## src/rtl/prog_clock_divider.sv

```systemverilog
// Multi-channel programmable clock divider: per-channel period/high-time with
// double-buffered updates applied only at period boundaries.

module prog_clock_divider_ch #(
  parameter int CW      = 16,
  parameter int DEF_DIV = 8,
  parameter int DEF_HI  = 4
) (
  input  logic          clk_in,
  input  logic          rst_n,
  input  logic          en,
  input  logic          div_ld,
  input  logic [CW-1:0] div_val,
  input  logic [CW-1:0] hi_val,
  output logic          clk_out,
  output logic          tick,
  output logic          upd_pend
);

  typedef enum logic {IDLE, RUN} state_t;

  state_t        r_state, w_state_n;
  logic [CW-1:0] r_per_a, r_hi_a, r_per_s, r_hi_s, r_cnt;
  logic          r_pend, r_clk, r_tick;

  logic [CW-1:0] w_per_n, w_hi_n, w_cnt_n;
  logic          w_last, w_bnd, w_apply, w_tick_n, w_clk_n;

  // Periods below 2 cannot hold both a high and a low phase.
  function automatic logic [CW-1:0] clamp_per(input logic [CW-1:0] p);
    return (p < CW'(2)) ? CW'(2) : p;
  endfunction

  always_ff @(posedge clk_in or negedge rst_n) begin
    if (!rst_n) r_state <= IDLE;
    else        r_state <= w_state_n;
  end

  always_comb begin
    w_state_n = r_state;
    w_last    = (r_cnt == r_per_a - CW'(1));
    w_bnd     = 1'b0;
    w_cnt_n   = '0;
    case (r_state)
      IDLE: begin
        w_bnd = en;
        if (en) w_state_n = RUN;
      end
      RUN: begin
        w_bnd = en && w_last;
        if (!en)         w_state_n = IDLE;
        else if (!w_last) w_cnt_n  = r_cnt + CW'(1);
      end
      default: w_state_n = IDLE;
    endcase

    // A load on the boundary edge itself bypasses the shadow.
    w_apply = w_bnd && (r_pend || div_ld);
    w_per_n = r_per_a;
    w_hi_n  = r_hi_a;
    if (w_apply) begin
      w_per_n = clamp_per(div_ld ? div_val : r_per_s);
      w_hi_n  = div_ld ? hi_val : r_hi_s;
    end

    w_tick_n = en && (w_cnt_n == '0);
    w_clk_n  = en && (w_cnt_n < w_hi_n);
  end

  always_ff @(posedge clk_in or negedge rst_n) begin
    if (!rst_n) begin
      r_per_a <= CW'(DEF_DIV);
      r_hi_a  <= CW'(DEF_HI);
      r_per_s <= CW'(DEF_DIV);
      r_hi_s  <= CW'(DEF_HI);
      r_pend  <= 1'b0;
      r_cnt   <= '0;
      r_clk   <= 1'b0;
      r_tick  <= 1'b0;
    end else begin
      r_per_a <= w_per_n;
      r_hi_a  <= w_hi_n;
      if (div_ld) begin
        r_per_s <= div_val;
        r_hi_s  <= hi_val;
      end
      if (w_apply)     r_pend <= 1'b0;
      else if (div_ld) r_pend <= 1'b1;
      r_cnt  <= w_cnt_n;
      r_clk  <= w_clk_n;
      r_tick <= w_tick_n;
    end
  end

  assign clk_out  = r_clk;
  assign tick     = r_tick;
  assign upd_pend = r_pend;

endmodule

module prog_clock_divider #(
  parameter int NCH     = 2,
  parameter int CW      = 16,
  parameter int DEF_DIV = 8,
  parameter int DEF_HI  = 4
) (
  input  logic              clk_in,
  input  logic              rst_n,
  input  logic [NCH-1:0]    en,
  input  logic [NCH-1:0]    div_ld,
  input  logic [NCH*CW-1:0] div_val,
  input  logic [NCH*CW-1:0] hi_val,
  output logic [NCH-1:0]    clk_out,
  output logic [NCH-1:0]    tick,
  output logic [NCH-1:0]    upd_pend
);

  for (genvar gi = 0; gi < NCH; gi++) begin : g_ch
    prog_clock_divider_ch #(
      .CW      (CW),
      .DEF_DIV (DEF_DIV),
      .DEF_HI  (DEF_HI)
    ) u_ch (
      .clk_in   (clk_in),
      .rst_n    (rst_n),
      .en       (en[gi]),
      .div_ld   (div_ld[gi]),
      .div_val  (div_val[gi*CW +: CW]),
      .hi_val   (hi_val[gi*CW +: CW]),
      .clk_out  (clk_out[gi]),
      .tick     (tick[gi]),
      .upd_pend (upd_pend[gi])
    );
  end

endmodule

```

## config.mk

```make
export PLATFORM = asap7
export DESIGN_NAME = prog_clock_divider
export DESIGN_NICKNAME = d
export VERILOG_FILES = /design/src/rtl/prog_clock_divider.sv
export SDC_FILE = /design/constraint.sdc
export NUM_CORES = 1
export LEC_CHECK = 0
export BUFFER_PORTS_ARGS = -buffer_cell BUFx2_ASAP7_75t_R
export CAP_MARGIN = 30
export CORE_MARGIN = 0.75
export CORE_UTILIZATION = 40
export CORNER = BC
export DETAILED_ROUTE_END_ITERATION = 10
export PLACE_DENSITY_LB_ADDON = 0.1
export SLEW_MARGIN = 0
export SYNTH_ARGS = -nofsm -noshare
export SYNTH_HDL_FRONTEND = slang
export SYNTH_HIERARCHICAL = 1
export SYNTH_MINIMUM_KEEP_SIZE = 0
export SYNTH_SLANG_ARGS = --single-unit
```

## constraint.sdc

```tcl
# times in ps, capacitances in fF
create_clock -name clk_in -period 440 [get_ports clk_in]
set_clock_uncertainty 20 [all_clocks]
set_input_delay 22 -clock clk_in [delete_from_list [all_inputs] [get_ports clk_in]]
set_output_delay 22 -clock clk_in [all_outputs]
set_load 2 [all_outputs]
```

* Word level (Yosys, flattened, before mapping)
Cells that the tools add are included. W data, S select, Z words.
Word-level totals: flip-flop bits (word level) 168, bits of input ports 70, output and inout port bits 6, logic and storage cells 66
Operators by class: add/sub/neg operators 4, $lt $le $gt $ge 4, equality and inequality tests 2, muxes and demuxes 22, bitwise gates (word level) 2, reductions and logical operators 14
Operators with widths (number):
- $mux W16 | 14
- $add A16 B1 Y16 const B | 2
- $eq A16 B16 Y1 | 2
- $logic_not A16 Y1 | 2
- $lt A16 B16 Y1 | 2
- $lt A16 B2 Y1 const B | 2
- $sub A16 B1 Y16 const B | 2
- $logic_and A1 B1 Y1 | 8
- $mux W1 | 6
- $pmux W1 S2 | 2
- $reduce_bool A2 Y1 | 2
- $logic_or A1 B1 Y1 | 2
- $not A1 Y1 | 2

* Depth between registers and ports, before layout
Gate-level depths: netlist (run 1).
depth after elaboration 8, mapped depth 16, depth with buffers taken out 13

* By module
The synthesis (run 1) kept the hierarchy.
Modules (own cells, without submodules):
- prog_clock_divider_ch at g_ch[1].u_ch | instances 1, cells an instance 507, area each 74.300 sq um, sequential area each 31.843 sq um
- prog_clock_divider_ch at g_ch[0].u_ch | instances 1, cells an instance 455, area each 68.818 sq um, sequential area each 31.843 sq um

* Least setup slack after synthesis (run 1)
Ideal clock, no wire load.
kind reg-to-reg, from register g_ch[0].u_ch.r_per_a[2], to register g_ch[0].u_ch.r_clk, setup time 14.9 ps, arrival 377.7 ps, required time 405.1 ps, path slack 27.4 ps, stages on the path, launching flop included 15, buffers on the path 2, clock period less this slack 412.6 ps, path through DFFASRHQNx1 AND3x1 BUFx3 AND3x1 XNOR2x2 OA211x2 AND5x2 OAI21x1 BUFx2 NOR2x1 OR3x1 AND5x1 OA211x2 NAND2x1 AND5x2
Between the ends: longest elaborated chain between the ends 8, elaborated cells on any way between the ends 11, those cells by class add/sub: 1; order compare: 1; eq/ne: 1; mux: 5; reduce/logical: 3
Ends and longest elaborated chain:
- start, declared | line 23 | logic [CW-1:0] r_per_a, r_hi_a, r_per_s, r_hi_s, r_cnt;
- start signal, assigned | line 72 | r_per_a <= CW'(DEF_DIV);
- start signal, assigned | line 81 | r_per_a <= w_per_n;
- $sub A16 B1 Y16 (*) | line 41 | w_last = (r_cnt == r_per_a - CW'(1));
- $eq A16 B16 Y1 (*) | line 41
- $logic_and A1 B1 Y1 | line 50 | w_bnd = en && w_last;
- $pmux W1 S2 | line 44 | case (r_state)
- $logic_and A1 B1 Y1 | line 58 | w_apply = w_bnd && (r_pend || div_ld);
- $mux W16 | line 61 | if (w_apply) begin
- $lt A16 B16 Y1 (*) | line 67 | w_clk_n = en && (w_cnt_n < w_hi_n);
- $logic_and A1 B1 Y1 (*) | line 67
- net g_ch[0].u_ch.w_clk_n | line 27 | logic w_last, w_bnd, w_apply, w_tick_n, w_clk_n;
- end signal, assigned | line 90 | r_clk <= w_clk_n;
- end, declared | line 24 | logic r_pend, r_clk, r_tick;
The timed path passes the listed nets; every way through them passes the cells marked *. A chain may end at the register's enable or synchronous reset.

* Final worst setup path (run 1)
from register g_ch[0].u_ch.r_per_a[1], to register g_ch[0].u_ch.r_clk
Same word-level chain as after synthesis.

==> impl_metrics.py, run 1 <==
metrics = {
    "grt": {
        "grtUsageTotal_pct": 9.38,
        "grt_max_degree": 48,
        "grt_pass1_vias": 10200,
        "grt_pass1_wl_um": 5000,
        "grt_overflow_total": 0,
    },
    "cts": {
        "clk_root_buffer_cell": "BUFx4",
        "cts.sinks": 168,
        "cts_buffers": 17,
        "htreeDepth": 4,
        "cts_tree": "done",
        "cts_max_path_buffers": 2,
        "clkLatencyLatePin_ps": 65,
        "cts_post_setup_buffers_inserted": 0,
        "clk_pin_slew_ps": 13,
    },
    "floorplanning": {
        "die-height_um": 20.4,
        "core.rowCount": 69,
        "initial_core_util_pct": 40.6,
        "core-area_sq_um": 352,
        "io_pins": 76,
        "dieArea_sq_um": 417,
        "die_w_um": 20.4,
    },
    "critical_path": {
        "r2r_end": "g_ch[0].u_ch/clk_out$_DFF_PN0_",
        "reg2reg_from": "g_ch[0].u_ch/r_per_a[1]$_DFFE_PN0P_",
        "cp_data_required_time_ps": 468,
        "critical_path_class": "reg -> reg",
        "reg2reg_depth": 14,
        "endpoint_kind": "register",
        "cp_max_fo": 11,
        "startpoint_type": "register",
        "crit_arrival_ps": 457,
        "r2r_setup_slack_ps": 11,
    },
    "drt": {
        "num_vias": 10900,
        "wl_per_cell_um": 1.85,
        "drt-initial-drc-count": 240,
        "totalWireLength_um": 3130,
        "ant_nets": 0,
        "viasPerCell": 6.44,
        "dr.pass1.iters": 4,
        "drc": 0,
    },
    "timing": {
        "relSlewSlack_pct": 58.1,
        "fin_tns_setup_ps": 0,
        "report.final.slew_viol_count": 0,
        "finalSetupViolations": 0,
        "fmax_ghz": 2.33,
        "rsz0062_at_grt": "false",
        "finalHoldViolations": 0,
        "period_share_pct": 97.5,
        "tightest_slew_ps": 134,
        "hold_slack_ps": 2.11,
        "min_period_ps": 429,
    },
    "yosys": {
        "avgSynthCellArea_sq_um": 0.149,
        "synth_area_sq_um": 143,
        "yosysWarnings": 34,
        "ys_ff_latch": 168,
        "yosysUniqueCellTypes": 43,
        "synth-seq-area-share_pct": 44.5,
        "yosysTopAreaCell": "DFFASRHQNx1",
        "synth_flop_cell": "DFFASRHQNx1",
        "yosys-top-cells-area": "DFFASRHQNx1 (44%), NAND2x1 (6.8%), OA21x2 (6.2%)",
        "synth-async-reset-ratio_pct": 100,
        "syn_inst": 962,
        "synth_top_area_share_pct": 44.5,
    },
    "finish": {
        "nFillCells": 1941,
        "multi_input_area_sq_um": 69.8,
        "layout_common_cells": "BUFx2 (406), DFFASRHQNx1 (168), TIEHIx1 (168), NAND2x1 (112), INVx1 (96)",
        "diodes": 0,
        "syn_to_final_growth_pct": 32.0,
        "drive_above_1_share_pct": 48.5,
        "instances_no_fill": 1689,
        "final_nets": 1608,
        "final_common_cell": "BUFx2",
        "fin_area_sq_um": 189,
        "regArea_sq_um": 63.7,
    },
    "min_path": {
        "hold_path_depth": 7,
        "hold_end": "g_ch[1].u_ch/r_hi_s[6]$_DFF_PN0_",
        "hp-class": "in -> reg",
        "worstHoldStart": "hi_val[22]",
    },
    "job": {
        "maxCapViolations": 0,
    },
    "power": {
        "leakage_nw": 100,
        "ir_drop_mv": 3.29,
        "p_per_area_nw_per_um2": 8270,
    },
    "place": {
        "dpl_cell_area_sq_um": 159,
        "dp_hpwl_um": 2190,
        "io_buffers": 75,
        "dp.cells": 1327,
        "place_congestion": 0.567,
    },
    "status": {
        "outcome": "finished clean",
    },
}
==> metrics by stage <==
stage	util, %	total power [mW]	worst slack [ps]
floorplan	-	0.890	27.4
global route	53.6	1.61	0.750
CTS	52.4	1.56	3.48
finish	53.6	1.56	10.9
detailed placement	45.3	0.965	9.37
global placement	45.2	0.963	14.8
==> kinds of logic after synthesis <==
group / synth area share (%)
adder cells (fa/ha/maj): 0.825
XOR/XNOR: 7.69
buffers and inverters: 6.71
other: 0.0611
AND/OR/NAND/NOR: 21.3
AO/OA/AOI/OAI: 18.9
flip-flops: 44.5
==> final cells by class <==
cell class / count / area share (%)
Multi-Input combinational cell: 630 / 37.0
Clock inverter: 7 / 0.340
Tie cell: 168 / 3.89
Sequential cell: 168 / 33.7
Tap cell: 138 / 2.13
Inverter: 101 / 2.38
Clock buffer: 25 / 2.49
Timing Repair Buffer: 452 / 18.1
==> synth_stat cells (10+ instances only) <==
cell type    instances
AOI21x1             15
INVx1               98
AND3x1              39
OAI21x1             20
BUFx2               47
OR2x2               16
OA21x2              87
AND2x2              29
NOR2x1              21
OA211x2             38
XNOR2x2             34
AO21x1              45
XOR2x2              27
OR5x1               12
NAND2x1            112
AND4x1              19
OR4x1               22
AND5x1              10
DFFASRHQNx1        168
OR3x1               20
==> flip-flops by register name (all words and copies together), names as in the netlist <==
name	count
g_ch.u_ch/r_state	2
g_ch.u_ch/r_hi_a	32
g_ch.u_ch/r_cnt	32
g_ch.u_ch/r_hi_s	32
g_ch.u_ch/r_per_a	32
g_ch.u_ch/r_per_s	32
g_ch.u_ch/upd_pend	2
g_ch.u_ch/tick	2
g_ch.u_ch/clk_out	2
==> repair_timing <==
item,in CTS,in global routing
gates resized for setup,0,2
hold buffers,273,56
endpoints found under the setup margin,0,2
endpoints found under the hold margin,308,32
==> power breakdown <==
part | switching (mW) | leakage (nW) | internal, mW
combinational | 0.208 | 75.4 | 0.246
sequential | 0.0374 | 19.7 | 0.539
clock | 0.227 | 4.89 | 0.305
==> how the worst max path moves through the flow <==
stage	start	end	slack (ps)	cells after the start
2_1_floorplan	g_ch[0].u_ch/r_per_a[2]$_DFFE_PN0P_	g_ch[0].u_ch/clk_out$_DFF_PN0_	27	14
3_3_place_gp	g_ch[0].u_ch/r_per_a[2]$_DFFE_PN0P_	g_ch[0].u_ch/clk_out$_DFF_PN0_	15	15
3_5_place_dp	g_ch[0].u_ch/r_per_a[2]$_DFFE_PN0P_	g_ch[0].u_ch/clk_out$_DFF_PN0_	9	15
4_1_cts	g_ch[0].u_ch/r_per_a[2]$_DFFE_PN0P_	g_ch[0].u_ch/clk_out$_DFF_PN0_	3	15
5_1_grt	g_ch[0].u_ch/r_per_a[2]$_DFFE_PN0P_	g_ch[0].u_ch/clk_out$_DFF_PN0_	0.8	14
6_report	g_ch[0].u_ch/r_per_a[1]$_DFFE_PN0P_	g_ch[0].u_ch/clk_out$_DFF_PN0_	11	14
==> worst max-delay path, stage by stage (launching register included) <==
cell and delay [ps]:
DFFASRHQNx1 44, AND3x2 30, BUFx3 23, AND4x1 27, XNOR2x1 16, OA211x2 21, AND5x2 32, OAI21x1 28
BUFx3 31, AND2x2 21, OR3x1 25, AND5x1 24, OA211x2 30, NAND2x1 9, AND5x2 29
==> metal layers <==
metal | vias up | part of all wire (%) | GRT usage, % | routed length, um
M1 | 4268 | - | - | -
M7 | - | 0 | 0 | 0
M2 | 6191 | 38 | 20.4 | 1190
M4 | 80 | 4.3 | 1.60 | 135
M5 | 0 | 2.2 | 2.08 | 68
M6 | 0 | 0 | 0 | 0
M3 | 343 | 56 | 21.2 | 1740
(Power assumes the default switching activity.)
==> inputs of run 2 (changes only) <==
--- a/config.mk
+++ b/config.mk
@@ -7,7 +7,6 @@
 export LEC_CHECK = 0
 export BUFFER_PORTS_ARGS = -buffer_cell BUFx2_ASAP7_75t_R
 export CAP_MARGIN = 30
-export CORE_MARGIN = 0.75
 export CORE_UTILIZATION = 40
 export CORNER = BC
 export DETAILED_ROUTE_END_ITERATION = 10
==> run 2 against run 1 <==
Effect of this change:
- sequential share of layout area decreased by 0.099 points
- die area increased by 5.0%
- sequential power about the same
- via count increased by 0.57%
- global-route usage decreased by 0.36 points
- critical endpoint is now g_ch[0].u_ch/tick$_DFF_PN0_
- count of clock-buffer cells in the layout decreased by 2
- wire length increased by 2.6%
==> impl_metrics.py, run 2 (synthesis gave the netlist of run 1 again) <==
metrics = {
    "timing": {
        "relSlewSlack_pct": 65.0,
        "min_period_ps": 425,
        "finalSetupViolations": 0,
        "fin_tns_setup_ps": 0,
        "period_share_pct": 96.7,
        "report.final.slew_viol_count": 0,
        "tightest_slew_ps": 112,
        "rsz0062_at_grt": "false",
        "fin_ws_ps": 14.6,
        "finalHoldViolations": 0,
        "fmax_ghz": 2.35,
        "hold_slack_ps": 2.41,
    },
    "critical_path": {
        "cp_data_required_time_ps": 470,
        "critPathMaxStageDelay_ps": 43,
        "r2r_setup_slack_ps": 15,
        "reg2reg_from": "g_ch[0].u_ch/r_per_a[1]$_DFFE_PN0P_",
        "critPathMostFrequentCell": "OR4x1",
        "cp_max_fo": 16,
        "crit_arrival_ps": 455,
        "endpoint_kind": "register",
        "critical_path_class": "reg -> reg",
        "crit_chain": "AND3x2, BUFx3, AND5x2, XNOR2x1, AND2x2, AND5x2, NOR2x2, AND3x1, OR4x1, OR5x1, OR4x1, OR4x1, INVx2",
        "startpoint_type": "register",
        "r2r_end": "g_ch[0].u_ch/tick$_DFF_PN0_",
        "worstSetupStartpoint": "g_ch[0].u_ch/r_per_a[1]$_DFFE_PN0P_",
        "endpoint": "g_ch[0].u_ch/tick$_DFF_PN0_",
        "cp_slowest_cell": "DFFASRHQNx1",
        "cp_top_family": "simple AND/OR/NAND/NOR gates",
        "critPathBufInv": 2,
        "reg2reg_depth": 13,
        "path_depth": 13,
    },
    "finish": {
        "drive_above_1_share_pct": 48.9,
        "final_core_utilization_pct": 54.0,
        "layout_common_cells": "BUFx2 (404), DFFASRHQNx1 (168), TIEHIx1 (168), NAND2x1 (112), INVx1 (96)",
        "nFillCells": 1915,
        "syn_to_final_growth_pct": 32.4,
        "final_common_cell": "BUFx2",
        "multi_input_area_sq_um": 69.8,
        "regArea_sq_um": 63.7,
        "diodes": 0,
        "final_nets": 1616,
    },
    "drt": {
        "drt-initial-drc-count": 298,
        "totalWireLength_um": 3210,
        "ant_nets": 0,
        "drc": 0,
        "wl_per_cell_um": 1.89,
        "dr.pass1.iters": 3,
        "viasPerCell": 6.45,
        "num_vias": 10900,
    },
    "job": {
        "maxCapViolations": 0,
    },
    "power": {
        "leakage_nw": 101,
        "p_per_area_nw_per_um2": 8180,
        "internal_power_mw": 1.07,
        "p_comb_share_pct": 29.4,
        "p_total_mw": 1.55,
        "power_switching_uw": 477,
        "power.share.clock_pct": 33.4,
        "seq_power_share_pct": 37.2,
        "ir_drop_mv": 2.72,
        "switching_share_pct": 30.8,
    },
    "grt": {
        "grt_overflow_total": 0,
        "grt_max_degree": 44,
        "grt_pass1_wl_um": 5050,
        "grt_pass1_vias": 10200,
        "grtUsageTotal_pct": 9.02,
    },
    "floorplanning": {
        "dieArea_sq_um": 437,
        "core-area_sq_um": 351,
        "die-height_um": 20.9,
        "core.rowCount": 69,
        "die_w_um": 20.9,
        "io_pins": 76,
        "initial_core_util_pct": 40.8,
    },
    "cts": {
        "cts_max_path_buffers": 2,
        "clk_pin_slew_ps": 15,
        "clk_root_buffer_cell": "BUFx4",
        "htreeDepth": 4,
        "clkLatencyLatePin_ps": 65,
        "cts_tree": "done",
        "cts.sinks": 168,
        "cts_buffers": 17,
    },
    "place": {
        "post-place-ws_ps": 3.00,
        "io_buffers": 75,
        "place_congestion": 0.560,
        "dp_hpwl_um": 2240,
    },
    "status": {
        "outcome": "finished clean",
    },
    "min_path": {
        "hp-class": "in -> reg",
    },
}
-- run 2: worst reg2reg max path: cells and delay by family, from the launching register on --
family | cells | stage delay [ps]
AND/OR/NAND/NOR | 10 | 304
buffers and inverters | 2 | 28
XOR/XNOR | 1 | 16
flip-flops | 1 | 43
-- run 2: power groups by stage --
stage,clock (mW),combinational (mW),sequential [mW]
finish,0.517,0.456,0.576
global route,0.541,0.477,0.579
CTS,0.528,0.444,0.576
detailed placement,0,0.379,0.587
global placement,0,0.376,0.587
floorplan,0,0.302,0.589
-- run 2: metal layers --
metal | wire, um | GRT usage, %
M2 | 1260 | 19.6
M3 | 1730 | 20.4
M4 | 140 | 1.72
M5 | 71 | 1.96
M6 | 0 | 0
M7 | 0 | 0
-- run 2: final cells by class --
type | instances | share of cell area [%]
multi-input combinational | 629 | 36.8
tie | 168 | 3.88
clock buffer | 23 | 2.31
inverter | 101 | 2.37
timing repair buffer | 461 | 18.5
sequential | 168 | 33.6
tap | 138 | 2.12
clock inverter | 9 | 0.408
-- run 2: what timing repair did --
item                                   CTS  global route
setup buffers                            0             1
resized for setup                        0             2
endpoints found under the hold margin  274            34
hold buffers                           275            54
setup endpoints to repair                0             2
-- run 2: metrics by stage --
step	cell area, sq um	instances
floorplan	150	1128
global placement	160	1334
detailed placement	160	1335
CTS	185	1642
global route	189	1697
finish	189	1697
-- run 2: worst min-delay path by stage --
stage,from,endpoint,slack [ps],depth (start not counted)
after global routing,div_val[17],g_ch[1].u_ch/r_per_s[1]$_DFF_PN0_,-0.2,6
after global placement,en[0],g_ch[0].u_ch/r_state$_DFF_PN0_,8,1
after CTS,en[1],g_ch[1].u_ch/r_state$_DFF_PN0_,-34,3
after floorplan,rst_n,g_ch[0].u_ch/r_hi_a[2]$_DFF_PN1_,-24,0
final,div_val[15],g_ch[0].u_ch/r_per_s[15]$_DFF_PN0_,2,6
after detailed placement,en[0],g_ch[0].u_ch/r_state$_DFF_PN0_,8,1
==> inputs of run 3 (changes only) <==
--- a/config.mk
+++ b/config.mk
@@ -7,6 +7,8 @@
 export LEC_CHECK = 0
 export BUFFER_PORTS_ARGS = -buffer_cell BUFx2_ASAP7_75t_R
 export CAP_MARGIN = 30
+export CELL_PAD_IN_SITES_DETAIL_PLACEMENT = 0
+export CELL_PAD_IN_SITES_GLOBAL_PLACEMENT = 1
 export CORE_UTILIZATION = 40
 export CORNER = BC
 export DETAILED_ROUTE_END_ITERATION = 10
==> run 3 against run 2 <==
Effect of this change:
- clock power barely moved
- sequential cell count did not move
- count of clock-buffer cells in the layout rose by 1
- combinational power fell by 2%
- critical path depth rose by 2
- sequential share of layout area rose by 0.18 points
- non-clock buffer count fell by 11
- wire length rose by 1.7%
- setup slack got worse by 3.9 ps
- fmax fell by 0.90%
==> impl_metrics.py, run 3 (synthesis gave the netlist of run 1 again) <==
metrics = {
    "floorplanning": {
        "core-area_sq_um": 351,
        "die_w_um": 20.9,
        "die-height_um": 20.9,
        "dieArea_sq_um": 437,
        "initial_core_util_pct": 40.8,
        "core.rowCount": 69,
        "io_pins": 76,
    },
    "critical_path": {
        "cp_max_fo": 27,
        "critical_path_class": "reg -> reg",
        "endpoint_kind": "register",
        "startpoint_type": "register",
        "cp_data_required_time_ps": 468,
        "crit_arrival_ps": 457,
    },
    "timing": {
        "finalSetupViolations": 0,
        "relSlewSlack_pct": 61.9,
        "fmax_ghz": 2.33,
        "period_share_pct": 97.6,
        "hold_slack_ps": 2.60,
        "report.final.slew_viol_count": 0,
        "fin_tns_setup_ps": 0,
        "tightest_slew_ps": 122,
        "finalHoldViolations": 0,
        "min_period_ps": 429,
        "rsz0062_at_grt": "false",
    },
    "power": {
        "p_comb_share_pct": 29.0,
        "power.share.clock_pct": 33.5,
        "internal_power_mw": 1.08,
        "power_switching_uw": 468,
        "seq_power_share_pct": 37.4,
        "leakage_nw": 100,
        "p_per_area_nw_per_um2": 8200,
        "ir_drop_mv": 2.72,
        "switching_share_pct": 30.3,
    },
    "finish": {
        "nFillCells": 1960,
        "multi_input_area_sq_um": 69.8,
        "drive_above_1_share_pct": 48.4,
        "layout_common_cells": "BUFx2 (400), DFFASRHQNx1 (168), TIEHIx1 (168), NAND2x1 (112), INVx1 (96)",
        "final_common_cell": "BUFx2",
        "final_core_utilization_pct": 53.7,
        "syn_to_final_growth_pct": 31.7,
        "diodes": 0,
        "regArea_sq_um": 63.7,
        "final_nets": 1605,
        "fin_area_sq_um": 188,
    },
    "place": {
        "dp_hpwl_um": 2270,
        "dpl_cell_area_sq_um": 160,
        "place_congestion": 0.565,
        "io_buffers": 75,
    },
    "cts": {
        "cts.sinks": 168,
        "cts_buffers": 17,
        "clk_pin_slew_ps": 14,
        "cts_max_path_buffers": 2,
        "clkLatencyLatePin_ps": 64,
        "cts_tree": "done",
        "clk_root_buffer_cell": "BUFx4",
        "htreeDepth": 4,
    },
    "drt": {
        "viasPerCell": 6.49,
        "wl_per_cell_um": 1.94,
        "num_vias": 10900,
        "dr.pass1.iters": 4,
        "totalWireLength_um": 3270,
        "drt-initial-drc-count": 223,
        "drc": 0,
        "ant_nets": 0,
    },
    "job": {
        "maxCapViolations": 0,
    },
    "grt": {
        "grt_overflow_total": 0,
        "grt_pass1_wl_um": 5120,
        "grt_pass1_vias": 10300,
        "grtUsageTotal_pct": 9.16,
        "grt_max_degree": 43,
    },
    "status": {
        "outcome": "finished clean",
    },
    "min_path": {
        "hp-class": "in -> reg",
    },
}
run 3: cell types whose count changed in the layout (fill, tap and decap cells not counted), moves of 2 or more:
cell    change
BUFx3       -6
BUFx2       -4
INVx5       -4
BUFx6f      -2
run 3: layer usage:
layer  routed length, um  up-vias  track usage [%]  part of all wire, %
M6                     0        0                0                    0
M5                    69        0             1.82                  2.1
M7                     0        -                0                    0
M3                  1820      340             20.9                   56
M1                     -     4259                -                    -
M2                  1220     6260             19.5                   37
M4                   158       70             2.00                  4.8
run 3: area by class of cell:
cell class,count,area share (%)
clock inverters,6,0.240
flip-flops and latches,168,33.8
clock buffers,24,2.45
repair buffers,450,18.1
tie cells,168,3.90
inverters,101,2.38
multi-input cells,629,37.0
well taps,138,2.14
run 3: critical path: stages, from the launching register on:
cell	delay (ps)
DFFASRHQNx1	46
AND3x2	30
BUFx3	22
AND4x1	27
XNOR2x1	16
OA211x2	21
AND5x2	40
OAI21x1	12
BUFx10	25
AO21x1	20
INVx1	10
XNOR2x2	25
AND5x1	24
OA211x2	30
NAND2x1	9
AND5x2	30
run 3: what timing repair did:
action | 4_1_cts | 5_1_grt
endpoints found under the setup margin | 0 | 1
endpoints found under the hold margin | 238 | 36
setup buffers | 0 | 1
hold buffers | 272 | 53
resized for setup | 0 | 2
run 3: path summary, 6_finish.rpt:
kind	start	endpoint	slack [ps]	cells after the start
max	g_ch[0].u_ch/r_per_a[1]$_DFFE_PN0P_	g_ch[0].u_ch/clk_out$_DFF_PN0_	11	15
min	hi_val[11]	g_ch[0].u_ch/r_hi_s[11]$_DFF_PN0_	3	6
max reg2reg	g_ch[0].u_ch/r_per_a[1]$_DFFE_PN0P_	g_ch[0].u_ch/clk_out$_DFF_PN0_	11	15
min reg2reg	g_ch[0].u_ch/r_hi_a[1]$_DFF_PN0_	g_ch[0].u_ch/r_hi_a[1]$_DFF_PN0_	21	1
max in group asynchronous	rst_n	g_ch[1].u_ch/r_hi_a[12]$_DFF_PN0_	290	8
min in group asynchronous	rst_n	g_ch[0].u_ch/r_hi_s[6]$_DFF_PN0_	4	6
run 3: per-stage QoR:
stage / setup WS (ps) / instances / power [mW]
CTS: 5.53 / 1630 / 1.54
finish: 10.8 / 1684 / 1.55
floorplan: 27.4 / 1128 / 0.890
global route: 1.97 / 1684 / 1.59
global placement: 15.2 / 1327 / 0.960
detailed placement: 10.4 / 1328 / 0.962
run 3: power groups by stage:
stage | sequential, mW | combinational (mW) | clock [mW]
finish | 0.579 | 0.449 | 0.518
global route | 0.582 | 0.470 | 0.541
CTS | 0.579 | 0.436 | 0.524
detailed placement | 0.589 | 0.372 | 0
global placement | 0.589 | 0.370 | 0
floorplan | 0.589 | 0.302 | 0
